--- config.mk ---
export PLATFORM = asap7
export DESIGN_NAME = interrupt_controller
export DESIGN_NICKNAME = d
export VERILOG_FILES = /design/src/rtl/mp_pkg.sv /design/src/rtl/irq_edge_detect.sv /design/src/rtl/interrupt_controller.sv
export SDC_FILE = /design/constraint.sdc
export NUM_CORES = 1
export LEC_CHECK = 0
export BUFFER_PORTS_ARGS = -buffer_cell BUFx4_ASAP7_75t_R
export CAP_MARGIN = 20
export CORE_UTILIZATION = 45
export CORNER = TC
export CTS_CLUSTER_DIAMETER = 10
export DETAILED_ROUTE_END_ITERATION = 10
export HOLD_SLACK_MARGIN = 15.0
export MAX_ROUTING_LAYER = M5
export PLACE_DENSITY = 0.7
export SETUP_SLACK_MARGIN = 2.0
export SYNTH_ARGS = -nofsm -noshare
export SYNTH_HDL_FRONTEND = slang
export SYNTH_HIERARCHICAL = 1
export SYNTH_MINIMUM_KEEP_SIZE = 0
export SYNTH_SLANG_ARGS = --single-unit
--- constraint.sdc ---
# times in ps, capacitances in fF
create_clock -name clk -period 540 [get_ports clk]
set_input_delay 108 -clock clk [delete_from_list [all_inputs] [get_ports clk]]
set_output_delay 108 -clock clk [all_outputs]
set_load 10 [all_outputs]
--- src/rtl/mp_pkg.sv ---
// Shared constants for the interrupt controller: source count, vector base,
// acknowledge timeout, FSM state encoding and the fixed-priority encoder.
package mp_pkg;

   localparam int unsigned N_SRC       = 4;
   localparam int unsigned ID_W        = 2;
   localparam logic [7:0]  VEC_BASE    = 8'hE0;
   localparam int unsigned ACK_TIMEOUT = 16;
   localparam int unsigned TO_W        = 4;

   typedef logic [1:0] state_t;

   localparam state_t StIdle    = 2'd0;
   localparam state_t StAssert  = 2'd1;
   localparam state_t StService = 2'd2;

   // Lowest set index wins; returns 0 when nothing is requested.
   function automatic logic [ID_W-1:0] prio_id(input logic [N_SRC-1:0] req);
      logic [ID_W-1:0] id;
      id = '0;
      for (int i = N_SRC - 1; i >= 0; i--) begin
         if (req[i]) id = ID_W'(i);
      end
      return id;
   endfunction

endpackage

--- src/rtl/irq_edge_detect.sv ---
// Per-source registered rising-edge detector.
// Ports:
//   clk   - clock
//   reset - asynchronous active-low reset
//   src   - raw interrupt source levels
//   rise  - one-cycle rising-edge flags (combinational from src and its registered copy)
module irq_edge_detect #(
   parameter int unsigned N_SRC = 4
) (
   input  logic             clk,
   input  logic             reset,
   input  logic [N_SRC-1:0] src,
   output logic [N_SRC-1:0] rise
);

   logic [N_SRC-1:0] src_q;
   logic             armed_q;

   // armed_q stays low for the first cycle after reset release so sources
   // already high at release are captured as history, not seen as edges.
   always_ff @(posedge clk or negedge reset) begin
      if (!reset) begin
         src_q   <= '0;
         armed_q <= 1'b0;
      end else begin
         src_q   <= src;
         armed_q <= 1'b1;
      end
   end

   assign rise = armed_q ? (src & ~src_q) : '0;

endmodule

--- src/rtl/interrupt_controller.sv ---
// Four-source edge-triggered interrupt controller with fixed priority, mask,
// acknowledge timeout and a non-nesting service phase.
// Ports:
//   clk, reset          - clock, asynchronous active-low reset
//   irq_src             - rising-edge triggered sources (bit 0 highest priority)
//   mask_wr, mask_in    - mask register write (1 = masked)
//   irq_ack, eoi        - core acknowledge / end-of-interrupt pulses
//   interrupt           - level request to the core
//   vector, active_id   - jump address and index of the granted source
//   busy                - request outstanding or in service
//   pending             - pending register
import mp_pkg::*;

module interrupt_controller (
   input  logic             clk,
   input  logic             reset,
   input  logic [N_SRC-1:0] irq_src,
   input  logic             mask_wr,
   input  logic [N_SRC-1:0] mask_in,
   input  logic             irq_ack,
   input  logic             eoi,
   output logic             interrupt,
   output logic [7:0]       vector,
   output logic [ID_W-1:0]  active_id,
   output logic             busy,
   output logic [N_SRC-1:0] pending
);

   localparam logic [TO_W-1:0] ToLast = TO_W'(ACK_TIMEOUT - 1);

   state_t           state_q, state_d;
   logic [N_SRC-1:0] pending_q, pending_d;
   logic [N_SRC-1:0] mask_q;
   logic [ID_W-1:0]  id_q, id_d;
   logic [TO_W-1:0]  cnt_q, cnt_d;
   logic [N_SRC-1:0] rise;
   logic [N_SRC-1:0] clr;

   irq_edge_detect #(
      .N_SRC (N_SRC)
   ) u_edge (
      .clk   (clk),
      .reset (reset),
      .src   (irq_src),
      .rise  (rise)
   );

   always_comb begin
      state_d = state_q;
      id_d    = id_q;
      cnt_d   = cnt_q;
      clr     = '0;
      case (state_q)
         StIdle: begin
            if (|(pending_q & ~mask_q)) begin
               id_d    = prio_id(pending_q & ~mask_q);
               cnt_d   = '0;
               state_d = StAssert;
            end
         end
         StAssert: begin
            if (irq_ack) begin
               clr[id_q] = 1'b1;
               state_d   = StService;
            end else if (cnt_q == ToLast) begin
               // Give up on the core; the source stays pending for re-arbitration.
               state_d = StIdle;
            end else begin
               cnt_d = cnt_q + TO_W'(1);
            end
         end
         StService: begin
            if (eoi) state_d = StIdle;
         end
         default: state_d = StIdle;
      endcase
      // A new edge in the clear cycle keeps the bit set.
      pending_d = (pending_q & ~clr) | rise;
   end

   always_ff @(posedge clk or negedge reset) begin
      if (!reset) begin
         state_q   <= StIdle;
         pending_q <= '0;
         mask_q    <= '1;
         id_q      <= '0;
         cnt_q     <= '0;
      end else begin
         state_q   <= state_d;
         pending_q <= pending_d;
         id_q      <= id_d;
         cnt_q     <= cnt_d;
         if (mask_wr) mask_q <= mask_in;
      end
   end

   assign interrupt = (state_q == StAssert);
   assign busy      = (state_q == StAssert) || (state_q == StService);
   assign active_id = id_q;
   assign vector    = VEC_BASE + {4'b0000, id_q, 2'b00};
   assign pending   = pending_q;

endmodule

--- asap7_excerpts/config.mk ---
# Excerpt of asap7/config.mk
# The design's config.mk overrides what is set with ?=.
export DONT_USE_CELLS          = *x1p*_ASAP7* *xp*_ASAP7*
export DONT_USE_CELLS          += SDF* ICG*
export IO_PLACER_H             ?= M4
export IO_PLACER_V             ?= M5
export PLACE_DENSITY ?= 0.60
export MIN_ROUTING_LAYER       ?= M2
export MIN_CLK_ROUTING_LAYER   ?= M4
export MAX_ROUTING_LAYER       ?= M7
--- asap7_excerpts/tech.lef ---
# Excerpt of asap7/lef/asap7_tech_1x_201209.lef
LAYER M1
  TYPE ROUTING ;
  DIRECTION VERTICAL ;
  PITCH 0.036 ;
  WIDTH 0.018 ;
END M1
LAYER M2
  TYPE ROUTING ;
  DIRECTION HORIZONTAL ;
  WIDTH 0.018 ;
  PITCH 0.045 0.036 ;
END M2
LAYER M3
  TYPE ROUTING ;
  DIRECTION VERTICAL ;
  PITCH 0.036 ;
  WIDTH 0.018 ;
END M3
LAYER M4
  TYPE ROUTING ;
  DIRECTION HORIZONTAL ;
  PITCH 0.048 ;
  WIDTH 0.024 ;
END M4
LAYER M5
  TYPE ROUTING ;
  DIRECTION VERTICAL ;
  PITCH 0.048 ;
  WIDTH 0.024 ;
END M5
LAYER M6
  TYPE ROUTING ;
  DIRECTION HORIZONTAL ;
  PITCH 0.064 ;
  WIDTH 0.032 ;
END M6
LAYER M7
  TYPE ROUTING ;
  DIRECTION VERTICAL ;
  PITCH 0.064 ;
  WIDTH 0.032 ;
  TYPE ROUTING ;
  DIRECTION VERTICAL ;
END M7
# Excerpt of asap7/lef/asap7sc7p5t_28_R_1x_220121a.lef
SITE asap7sc7p5t
  CLASS CORE ;
  SIZE 0.054 BY 0.270 ;
END asap7sc7p5t
--- asap7_excerpts/setRC.tcl ---
# Excerpt of asap7/setRC.tcl
# Resistance in kohm and capacitance in fF, per um of wire. Final timing uses extracted values instead.
set_layer_rc -layer M2 -resistance 4.62311E-02 -capacitance 1.84542E-01
set_layer_rc -layer M3 -resistance 3.63251E-02 -capacitance 1.53955E-01
set_layer_rc -layer M4 -resistance 2.03083E-02 -capacitance 1.89434E-01
set_layer_rc -layer M5 -resistance 1.93005E-02 -capacitance 1.71593E-01
set_layer_rc -layer M6 -resistance 1.18619E-02 -capacitance 1.76146E-01
set_layer_rc -layer M7 -resistance 1.25311E-02 -capacitance 1.47030E-01
set_wire_rc -signal -resistance 3.23151E-02 -capacitance 1.73323E-01
set_wire_rc -clock -resistance 5.13971E-02 -capacitance 1.44549E-01
--- asap7_excerpts/cells.lib ---
/* Parts of the Liberty data used for synthesis and timing (excerpt, values as in the source).
   Cells: for some kinds of gate, the type with the most instances after synthesis of run 1. Some
   cells of the worst setup path after synthesis of run 1 are included. Some of that path's arcs
   have their delay table, with only the index points near the path's slews and loads. The other
   tables are samples, cut to their first index points. All files have the units and conditions of
   the first. Other cells, attributes and tables are omitted. */
/* asap7/lib/NLDM/asap7sc7p5t_AO_RVT_TT_nldm_211120.lib.gz */
library (asap7sc7p5t_AO_RVT_TT_nldm_211120) {
  delay_model : table_lookup;
  capacitive_load_unit (1,ff);
  leakage_power_unit : "1pW";
  time_unit : "1ps";
  voltage_unit : "1V";
  nom_temperature : 25;
  nom_voltage : 0.7;
  operating_conditions (PVT_0P7V_25C) {
    process : 1;
    temperature : 25;
    voltage : 0.7;
  }
  power_lut_template (power_template_7x7_x1) {
    variable_1 : input_transition_time;
    variable_2 : total_output_net_capacitance;
  }
  cell (AO21x1_ASAP7_75t_R) {
    area : 0.08748;
    leakage_power () {
      value : 121.333;
    }
    pin (Y) {
      direction : output;
      function : "(A1 * A2) + (B)";
      internal_power () {
        related_pin : "B";
        when : "(!A1 * !A2)";
        rise_power (power_template_7x7_x1) {
          index_1 ("5, 10, 20");
          index_2 ("0.72, 1.44, 2.88");
          values ( \
            "0.101072, 0.105126, 0.108445", \
            "0.096912, 0.100737, 0.104178", \
            "0.092836, 0.0960597, 0.100402" \
          );
        }
      }
    }
    pin (A1) {
      direction : input;
      capacitance : 0.556025;
    }
    pin (A2) {
      direction : input;
      capacitance : 0.57002;
    }
    pin (B) {
      direction : input;
      capacitance : 0.570737;
    }
  }
}
/* asap7/lib/NLDM/asap7sc7p5t_INVBUF_RVT_TT_nldm_220122.lib.gz */
library (asap7sc7p5t_INVBUF_RVT_TT_nldm_211120) {
  lu_table_template (delay_template_7x7_x1) {
    variable_1 : input_net_transition;
    variable_2 : total_output_net_capacitance;
  }
  cell (BUFx2_ASAP7_75t_R) {
    area : 0.0729;
    leakage_power () {
      value : 136.426;
    }
    pin (Y) {
      direction : output;
      function : "A";
      timing () {
        related_pin : "A";
        timing_sense : positive_unate;
        timing_type : combinational;
        cell_rise (delay_template_7x7_x1) {
          index_1 ("80, 160");
          index_2 ("5.76, 11.52");
          values ( \
            "44.615, 56.2311", \
            "54.6971, 66.3408" \
          );
        }
      }
    }
    pin (A) {
      direction : input;
      capacitance : 0.534279;
    }
  }
  cell (INVx1_ASAP7_75t_R) {
    area : 0.04374;
    pin (Y) {
      direction : output;
      function : "!A";
      timing () {
        related_pin : "A";
        timing_sense : negative_unate;
        timing_type : combinational;
        cell_rise (delay_template_7x7_x1) {
          index_1 ("20, 40, 80");
          index_2 ("5.76, 11.52, 23.04");
          values ( \
            "32.4575, 55.0418, 100.506", \
            "39.9619, 62.513, 107.798", \
            "54.3196, 77.9532, 123.03" \
          );
        }
      }
    }
    pin (A) {
      direction : input;
      capacitance : 0.619928;
    }
  }
}
/* asap7/lib/NLDM/asap7sc7p5t_SEQ_RVT_TT_nldm_220123.lib */
library (asap7sc7p5t_SEQ_RVT_TT_nldm_220123) {
  lu_table_template (delay_template_7x7) {
    variable_1 : input_net_transition;
    variable_2 : total_output_net_capacitance;
  }
  power_lut_template (passive_power_template_7x1) {
    variable_1 : input_transition_time;
  }
  cell (DFFASRHQNx1_ASAP7_75t_R) {
    area : 0.37908;
    leakage_power () {
      value : 288.555;
    }
    pin (QN) {
      direction : output;
      function : "IQN";
      timing () {
        related_pin : "CLK";
        timing_sense : non_unate;
        timing_type : rising_edge;
        cell_fall (delay_template_7x7) {
          index_1 ("5, 10, 20");
          index_2 ("0.72, 1.44, 2.88");
          values ( \
            "52.3163, 58.133, 67.2161", \
            "54.0278, 59.8579, 68.9454", \
            "57.3852, 63.2169, 72.3062" \
          );
        }
      }
    }
    pin (CLK) {
      direction : input;
      capacitance : 0.462899;
      internal_power () {
        when : "(!D * !RESETN * !SETN * !QN)";
        rise_power (passive_power_template_7x1) {
          index_1 ("5, 10, 20");
          values ( \
            "0.267014, 0.264108, 0.259228" \
          );
        }
      }
    }
    pin (D) {
      direction : input;
      capacitance : 0.561679;
    }
    pin (RESETN) {
      direction : input;
      capacitance : 0.73979;
    }
    pin (SETN) {
      direction : input;
      capacitance : 1.07945;
    }
    ff (IQN,IQNN) {
      clear : "!SETN";
      clocked_on : "CLK";
      next_state : "!D";
      preset : "!RESETN";
    }
  }
}
### Yosys cells after proc, flatten, opt, wreduce, memory -nomap -nowiden

Index checks and enable logic that the tools add are counted.

* bits in registers: 21
* input port bits: 13
* output and inout bits: 16
* logic and storage cells: 52

* add/subtract/negate cells: 2
* magnitude comparators: 2
* eq/ne operators: 8
* multiplexer cells: 18
* bitwise operators: 7
* reduce and logical (&&, ||, !) cells: 8

Operator list (count)
* $mux 4: 6
* $mux 2: 8
* $and 4x4->4: 3
* $not 4->4: 3
* $ne 2x2->1 const B: 4
* $pmux 4 s2: 1
* $add 6x5->7 const A: 1
* $pmux 2 s3: 1
* $add 4x1->4 const B: 1
* $eq 4x4->1 const B: 1
* $or 4x4->4: 1
* $reduce_and 4->1: 1
* $reduce_or 4->1: 1
* $lt 2x3->1 const B: 1
* $ne 3x2->1 const B: 1
* $reduce_and 3->1: 1
* $demux 1 s2: 1
* $eq 2x1->1 const B: 1
* $eq 2x2->1 const B: 1
* $ge 2x1->1 const B: 1
* $logic_not 2->1: 1
* $reduce_and 2->1: 1
* $reduce_bool 2->1: 1
* $logic_and 1x1->1: 1
* other kinds (2): 2

### Longest topological paths before layout

Gate-level depths: netlist of run 1.

* depth in word-level cells: 9
* depth in mapped cells: 6
* depth with buffers taken out: 5

### Cells and area by module

Netlist of run 1, hierarchy kept.

By module, submodules not included
* interrupt_controller: instances 1, cells an instance 90, area an instance 12.495 sq um, seq. area each 6.065 sq um
* irq_edge_detect: instances 1, cells an instance 11, area an instance 2.522 sq um, seq. area each 1.895 sq um

### Worst setup path before layout of run 1

No wires, ideal clock.

* path type: register -> output
* from: register id_q[1] (netlist: active_id[1])
* to: output vector[3]
* arrival: 179.2 ps
* required time: 432.0 ps
* path slack: 252.8 ps
* stages on the path, launching flop included: 3
* path buffers: 1
* cell sequence: DFFASRHQNx1 -> INVx1 -> BUFx2

* word-level cells in the longest chain between the ends: 1

Ends and longest elaborated chain
* start, declared: RTL line interrupt_controller.sv:34 `logic [ID_W-1:0] id_q, id_d;`
* start signal, assigned: RTL line interrupt_controller.sv:91 `id_q <= id_d;`
* $add 6x5->7: RTL line interrupt_controller.sv:100 `assign vector = VEC_BASE + {4'b0000, id_q, 2'b00};`
* end, declared: RTL line interrupt_controller.sv:23 `output logic [7:0] vector,`

Every way passes these cells.

### Final worst setup path of run 1

* from: register state_q[0]
* to: output interrupt

* word-level cells in the longest chain between the ends: 1

Ends and longest elaborated chain
* start, declared: RTL line interrupt_controller.sv:31 `state_t state_q, state_d;`
* start signal, assigned: RTL line interrupt_controller.sv:83 `state_q <= StIdle;`
* start signal, assigned: RTL line interrupt_controller.sv:89 `state_q <= state_d;`
* $eq 2x1->1: RTL line interrupt_controller.sv:97 `assign interrupt = (state_q == StAssert);`
* end, declared: RTL line interrupt_controller.sv:22 `output logic interrupt,`

Every way passes these cells.

### The excerpt's cells in the synthesized netlist of run 1

Cells by type
* DFFASRHQNx1: count 21, total area 7.961 sq um
* AO21x1: count 10, total area 0.875 sq um
* BUFx2: count 9, total area 0.656 sq um
* INVx1: count 8, total area 0.350 sq um
* other types (20): count 53, total area 5.176 sq um
* total: count 101, total area 15.017 sq um

### Cell delays on the worst setup path before layout of run 1

No wires, ideal clock.

* path type: register -> output
* clock arrival at the launching flip-flop: 0.0 ps

Arcs
* DFFASRHQNx1: timing arc CLK -> QN, transitions rise -> fall, input slew 0.0 ps, fanout 3, output load 1.73 fF, arc delay 58.2 ps
* INVx1: timing arc A -> Y, transitions fall -> rise, input slew 29.8 ps, fanout 5, output load 12.75 fF, arc delay 63.6 ps
* BUFx2: timing arc A -> Y, transitions rise -> rise, input slew 113.7 ps, fanout 1, output load 10.00 fF, arc delay 57.4 ps

* arrival: 179.2 ps
* required time: 432.0 ps
* path slack: 252.8 ps

==> results of run 1 <==
final cells by class:
cell class,count,area (um2)
inverter,13,0.656
tie,28,1.22
sequential,21,7.96
tap,42,1.22
timing repair buffer,22,2.25
multi-input combinational,54,5.47
fill,198,13.3
clock buffer,4,0.423
cell usage after synthesis, drive strengths merged:
| cell type | instances | area (um2) |
|---|---|---|
| AO32 | 1 | 0.117 |
| OAI21 | 4 | 0.467 |
| AND3 | 4 | 0.510 |
| AOI21 | 2 | 0.233 |
| INV | 13 | 0.656 |
| TIELO | 1 | 0.0437 |
| OR4 | 3 | 0.306 |
| NOR2 | 5 | 0.437 |
| BUF | 10 | 0.802 |
| NAND2 | 6 | 0.525 |
| AO22 | 2 | 0.292 |
| AND2 | 3 | 0.321 |
| OR3 | 8 | 0.700 |
| AND4 | 1 | 0.117 |
| AO21 | 10 | 0.875 |
| OA21 | 4 | 0.408 |
| DFFASRHQN | 21 | 7.96 |
| TIEHI | 2 | 0.0875 |
| XOR2 | 1 | 0.160 |
state kept, by name, summed over array words and instances (netlist names):
register and flops:
mask_q 4, u_edge/src_q 4, u_edge/armed_q 1, active_id 2, cnt_q 4, state_q 2
pending 4
how the worst min path moves through the flow:
stage	start	endpoint	slack (ps)	cells past startpoint
floorplan	cnt_q[2]	cnt_q[2]	60	1
global placement	cnt_q[2]	cnt_q[2]	63	1
detailed placement	cnt_q[2]	cnt_q[2]	64	1
CTS	reset	u_edge/src_q[1]	60	1
global route	reset	u_edge/src_q[1]	58	1
finish	reset	u_edge/src_q[3]	61	1
stage by stage:
step                power (mW)  instance area (um2)
CTS                      0.235                 19.2
floorplan                0.183                 16.1
detailed placement       0.209                 18.8
finish                   0.234                 19.2
global route             0.242                 19.2
global placement         0.208                 18.8
where the power goes:
part           internal (mW)  switching, mW
sequential            0.0575         0.0123
clock                 0.0135         0.0139
combinational         0.0490         0.0876
total                  0.120          0.114
cells by family after synthesis:
group | share of synthesized area
buf+inv | 0.0971
xor+xnor | 0.0107
other cells | 0.00874
compound gates | 0.159
flops | 0.530
simple gates | 0.194
per-layer routing:
metal	vias to the layer above	GRT usage
M6	0	-
M7	-	-
M1	377	-
M2	537	0.126
M5	0	0.0240
M3	58	0.100
M4	18	0.0154
==> results.json, run 1 <==
{
  "fin_crit_sh": 0.622,
  "place_congestion": 0.517,
  "setup.worst_path.end": "interrupt",
  "drtIter0Drc": 3,
  "wirelength_um": 249,
  "fp.dieArea_um2": 60.5,
  "fin_nets": 156,
  "worstPathCellList": "INVx1 -> AND2x4 -> BUFx4",
  "status": "completed",
  "route.m3.wl_um": 115,
  "fp.dieW_um": 7.78,
  "synthDistinctLibCells": 24,
  "cp_slowest_cell": "DFFASRHQNx1",
  "finalWorstSetupSlack_ps": 204,
  "grt_use_total": 0.0704,
  "grt_pass1_wl_um": 406,
  "antenna_left": 0,
  "hold_path_class": "in -> async",
  "top_layer": "M5",
  "path_clk_slew_ps": 37,
  "rsz0062_at_grt": "false",
  "worstMarginPinSlew_ps": 61.8,
  "max_freq_mhz": 2980,
  "grt_max_degree": 22,
  "m4WireLength_um": 18,
  "cts_setup_buffers": 0,
  "rrSetupSlack_ps": 309,
  "cp.depth": 3,
  "ctsResizeCount": 0,
  "coreArea_um2": 32.5,
  "die_h_um": 7.78,
  "cts_tree": "built",
  "p_leak_nw": 12.2,
  "slew_violations": 0,
  "cts_root_buffer": "BUFx2",
  "synth_seq_cells": 21,
  "drt_pre_antenna_iters": 2,
  "crit_family": "flip-flops",
  "antennaDiodeCount": 0,
  "drv_cap": 0,
  "area_delta_synth_final_pct": 27.9,
  "avgSynthCellArea_um2": 0.149,
  "cts_max_level": 1,
  "worstSetupPathType": "reg -> out",
  "synth-seq-area-share": 0.530,
  "worst_hold_slack_ps": 60.5,
  "setup_viol": 0,
  "max_slew_margin": 0.807,
  "clock_skew_ps": 4.91,
  "cp-end-kind": "output pin",
  "yosysWarnings": 33,
  "core.rowCount": 21,
  "rr_worst_depth": 5,
  "crit_fanout": 6,
  "start_kind": "flip-flop",
  "clockBufferDepth": 2,
  "drive_gt1_frac": 0.324,
  "placed_cells": 180,
  "hold_viol": 0,
  "drc": 0,
  "cp.arrival_ps": 228,
  "dp_slack_ps": 262,
  "worstPathRequired_ps": 432,
  "r2r-start": "state_q[1]",
  "start_util": 0.463,
  "io_pins": 29,
  "layout.cells.non_filler": 184,
  "critPathMaxStageDelay_ps": 83,
  "period_needed_ps": 336,
  "r2r-end": "cnt_q[2]",
  "grt_pass1_vias": 960,
  "mostFrequentLayoutCell": "TIEHIx1",
  "startpoint": "state_q[0]",
  "via_per_inst": 5.38,
  "wire_per_inst_um": 1.35,
  "setup_tns_ps": 0,
  "final_core_util": 0.592,
  "insertion_delay_ps": 48,
  "final_cell_mix": "TIEHIx1, BUFx4, DFFASRHQNx1",
  "wl_m2_um": 99,
  "numCtsBuffers": 3,
  "via_count": 990,
  "grt_overflow": 0,
  "path_buf_inv": 2,
  "dpl.hpwl_um": 203,
  "p_per_area_nw_per_um2": 12200,
  "postCtsHoldBufs": 0,
  "synth_cells": 101,
  "synth_area_um2": 15.0,
  "cts_sinks": 21,
  "ir_drop_mv": 6.01,
  "port-buffer-count": 22
}
No activity file was read; power rests on OpenSTA's default activity.
==> run 2, diff against run 1 <==
- PLACE_DENSITY: 0.7 -> 0.73
- clock period: 540 -> 300 ps (I/O delays scaled with it)
==> run 2 against run 1 <==
Against the previous run: first-iteration DRC count grew 67%; non-clock buffer count is 5 higher; combinational power increased by 80%; utilization up 1.1 points; clock power up 80%; clock-buffer cell count is the same; wire length decreased by 3.6%; worst setup slack worse by 190 ps; highest routed layer unchanged; global-route usage up 0.34 points; die area stayed put; sequential power rose by 81%; critical path depth unchanged.
==> results.json, run 2 (synthesized netlist as in run 1, its figures left out) <==
{
  "drv_cap": 0,
  "grt_pass1_wl_um": 424,
  "cts_sinks": 21,
  "hold_viol": 0,
  "drc": 0,
  "cts_max_level": 1,
  "start_kind": "flip-flop",
  "fp.dieW_um": 7.78,
  "numCtsBuffers": 3,
  "max_slew_margin": 0.809,
  "coreArea_um2": 32.5,
  "p_per_area_nw_per_um2": 21600,
  "worstPathRequired_ps": 240,
  "cts_root_buffer": "BUFx2",
  "die_h_um": 7.78,
  "placed_area_um2": 18.8,
  "drive_gt1_frac": 0.347,
  "m4WireLength_um": 21,
  "via_count": 968,
  "place_congestion": 0.522,
  "antenna_left": 0,
  "fp.dieArea_um2": 60.5,
  "wl_m2_um": 82,
  "cts_tree": "built",
  "design_area_um2": 19.6,
  "io_pins": 29,
  "wire_per_inst_um": 1.27,
  "fin_nets": 161,
  "route.m3.wl_um": 119,
  "grt_max_degree": 22,
  "ir_drop_mv": 12.5,
  "crit_family": "flip-flops",
  "slew_violations": 0,
  "status": "completed",
  "period_needed_ps": 286,
  "area_delta_synth_final_pct": 30.3,
  "final_cell_mix": "TIEHIx1, BUFx4, DFFASRHQNx1",
  "setup_viol": 0,
  "mostFrequentLayoutCell": "TIEHIx1",
  "wirelength_um": 240,
  "cp_slowest_cell": "DFFASRHQNx1",
  "via_per_inst": 5.12,
  "dpl.hpwl_um": 195,
  "critPathMaxStageDelay_ps": 82,
  "core.rowCount": 21,
  "drt_pre_antenna_iters": 2,
  "insertion_delay_ps": 47,
  "hold_path_class": "in -> async",
  "drtIter0Drc": 5,
  "clockBufferDepth": 2,
  "worstPathCellList": "INVx1 -> AND2x4 -> BUFx4",
  "antennaDiodeCount": 0,
  "port-buffer-count": 22,
  "p_leak_nw": 12.5,
  "path_clk_slew_ps": 37,
  "cp.arrival_ps": 226,
  "grt_overflow": 0,
  "path_buf_inv": 2,
  "crit_fanout": 6,
  "cp-end-kind": "output pin",
  "worstSetupPathType": "reg -> out",
  "setup_tns_ps": 0,
  "grt_use_total": 0.0738,
  "fin_crit_sh": 0.955,
  "rsz0062_at_grt": "false",
  "grt_pass1_vias": 1008,
  "clock_skew_ps": 4.93,
  "max_freq_mhz": 3490,
  "start_util": 0.463,
  "final_core_util": 0.603,
  "worstMarginPinSlew_ps": 61.2
}
-- run 2: cell types whose count changed in the layout (fill, tap and decap cells not counted) --
cell   previous run  this run
BUFx2             3         8
-- run 2: metrics by stage --
step                instances  worst slack (ps)  hold WS (ps)  power [mW]
finish                    189              13.6          28.1       0.422
global placement          180              73.8          62.6       0.373
CTS                       188              13.3          15.6       0.424
global route              189              5.22          26.5       0.437
detailed placement        180              71.0          64.1       0.376
floorplan                 126              60.8          33.3       0.330
-- run 2: per-layer routing --
metal | global-route usage | share of wire
M4 | 0.0196 | 0.088
M3 | 0.116 | 0.50
M5 | 0.0313 | 0.071
M6 | - | 0
M2 | 0.111 | 0.34
M7 | - | 0
-- run 2: timing repair --
item	CTS	global route
gates resized for setup	0	0
hold buffers	4	1
hold endpoints to repair	18	1
setup buffers	0	0
-- run 2: path summary, 6_finish.rpt --
kind	start	end	slack (ps)	depth (start not counted)
max	state_q[0]	interrupt	14	3
min	reset	u_edge/src_q[0]	28	2
max reg2reg	state_q[1]	cnt_q[2]	71	5
min reg2reg	cnt_q[2]	cnt_q[2]	61	1
max in group asynchronous	reset	mask_q[1]	230	2
min in group clk	mask_in[2]	mask_q[2]	32	2
-- run 2: power by group --
group / switching, mW / internal (mW)
Sequential: 0.0221 / 0.104
Combinational: 0.158 / 0.0890
Clock: 0.0250 / 0.0243
-- run 2: layout make-up --
cell class / instances / area, um2
inverters: 13 / 0.656
multi-input cells: 54 / 5.47
well taps: 42 / 1.22
clock buffers: 4 / 0.423
tie cells: 28 / 1.22
fillers: 192 / 12.9
flip-flops and latches: 21 / 7.96
repair buffers: 27 / 2.61
==> run 3, diff against run 2 <==
- PLACE_DENSITY: 0.73 -> 0.7
- clock period: 300 -> 339 ps (I/O delays scaled with it)
==> run 3 against run 2 <==
Against the previous run: hold slack got worse by 8.8 ps; utilization is 1.1 points lower; via count down 1.5%; largest cell class unchanged; global-route usage shrank 0.23 points.
==> results.json, run 3 (synthesized netlist as in run 1, its figures left out) <==
{
  "drt_pre_antenna_iters": 3,
  "cts_setup_buffers": 0,
  "crit_fanout": 6,
  "rr_worst_depth": 5,
  "seq_power_share": 0.299,
  "worstPathCellList": "INVx1 -> AND2x4 -> BUFx4",
  "setup_tns_ps": 0,
  "drtIter0Drc": 37,
  "r2r-start": "state_q[1]",
  "setup.worst_path.end": "interrupt",
  "area_delta_synth_final_pct": 27.9,
  "worstSetupPathType": "reg -> out",
  "hold_path_class": "in -> async",
  "cts_root_buffer": "BUFx2",
  "slew_violations": 0,
  "clkPwrFrac": 0.117,
  "grt_max_degree": 22,
  "antennaDiodeCount": 0,
  "via_count": 953,
  "drive_gt1_frac": 0.324,
  "final_cell_mix": "TIEHIx1, BUFx4, DFFASRHQNx1",
  "clockBufferDepth": 2,
  "start_kind": "flip-flop",
  "wire_per_inst_um": 1.33,
  "rrSetupSlack_ps": 111,
  "mostFrequentLayoutCell": "TIEHIx1",
  "place_congestion": 0.518,
  "cp.arrival_ps": 226,
  "grt_use_total": 0.0715,
  "fp.dieArea_um2": 60.5,
  "setup_viol": 0,
  "numCtsBuffers": 3,
  "startpoint": "state_q[0]",
  "final_core_util": 0.592,
  "rsz0062_at_grt": "false",
  "worstPathRequired_ps": 271,
  "fp.dieW_um": 7.78,
  "max_freq_mhz": 3400,
  "p_per_area_nw_per_um2": 19400,
  "placed_area_um2": 18.8,
  "drv_cap": 0,
  "grt_pass1_vias": 950,
  "design_area_um2": 19.2,
  "coreArea_um2": 32.5,
  "cts_sinks": 21,
  "worst_hold_slack_ps": 19.3,
  "clock_skew_ps": 5.18,
  "fin_nets": 156,
  "cts_tree": "built",
  "wirelength_um": 244,
  "critPathMaxStageDelay_ps": 83,
  "p_int_mw": 0.191,
  "p_switching_mw": 0.182,
  "grt_overflow": 0,
  "io_pins": 29,
  "period_needed_ps": 294,
  "switching_share": 0.487,
  "drc": 0,
  "postCtsHoldBufs": 0,
  "start_util": 0.463,
  "port-buffer-count": 22,
  "max_slew_margin": 0.804,
  "via_per_inst": 5.18,
  "ir_drop_mv": 9.55,
  "path_clk_slew_ps": 37,
  "power_mw": 0.373,
  "n_fill_cell": 201,
  "cp_slowest_cell": "DFFASRHQNx1",
  "hold_viol": 0,
  "insertion_delay_ps": 48,
  "dpl.hpwl_um": 202,
  "cp-end-kind": "output pin",
  "grt_pass1_wl_um": 413,
  "combPwrFrac": 0.584,
  "r2r-end": "cnt_q[2]",
  "die_h_um": 7.78,
  "fin_crit_sh": 0.868,
  "cts_max_level": 1,
  "core.rowCount": 21,
  "worstMarginPinSlew_ps": 62.7,
  "ctsResizeCount": 0,
  "p_leak_nw": 12.2,
  "status": "completed",
  "antenna_left": 0
}
==> run 3: cell types whose count changed in the layout (fill, tap and decap cells not counted) <==
cell	delta
BUFx2	-5
==> run 3: power groups by stage <==
| stage | Combinational [mW] | Sequential (mW) | Clock, mW |
|---|---|---|---|
| after detailed placement | 0.219 | 0.114 | 0 |
| after global routing | 0.226 | 0.113 | 0.0460 |
| after floorplan | 0.180 | 0.112 | 0 |
| after global placement | 0.217 | 0.113 | 0 |
| final | 0.218 | 0.111 | 0.0438 |
| after CTS | 0.219 | 0.111 | 0.0444 |
==> run 3: area by class of cell <==
class	instances	area [um2]	area share
Tap cell	42	1.22	0.0638
Sequential cell	21	7.96	0.415
Multi-Input combinational cell	54	5.47	0.285
Tie cell	28	1.22	0.0638
Clock buffer	4	0.423	0.0220
Inverter	13	0.656	0.0342
Timing Repair Buffer	22	2.25	0.117
==> run 3: through the flow <==
| stage | worst slack (ps) | cells |
|---|---|---|
| final | 44.9 | 184 |
| after global routing | 34.8 | 184 |
| after CTS | 44.3 | 184 |
| after detailed placement | 102 | 180 |
| after global placement | 106 | 180 |
| after floorplan | 92.0 | 126 |
==> run 3: worst min-delay path by stage <==
stage                            endpoint  cells past startpoint  slack (ps)
after global routing      u_edge/src_q[3]                      1          19
after CTS                      pending[3]                      1          21
final                          pending[3]                      1          19
after global placement           cnt_q[2]                      1          63
after detailed placement         cnt_q[2]                      1          64
after floorplan                 mask_q[0]                      0          41
==> run 3: worst max-delay path, delay by kind of cell (launching register included) <==
family,cells,cell delay [ps]
buffers and inverters,2,68
flip-flops,1,83
AND/OR/NAND/NOR,1,29
==> run 3: layer usage <==
layer,vias up,global-route usage,routed length (um)
M1,377,-,-
M2,518,0.126,98
M3,40,0.0997,118
M4,18,0.0210,14
M5,0,0.0247,13
M6,0,-,0
M7,-,-,0
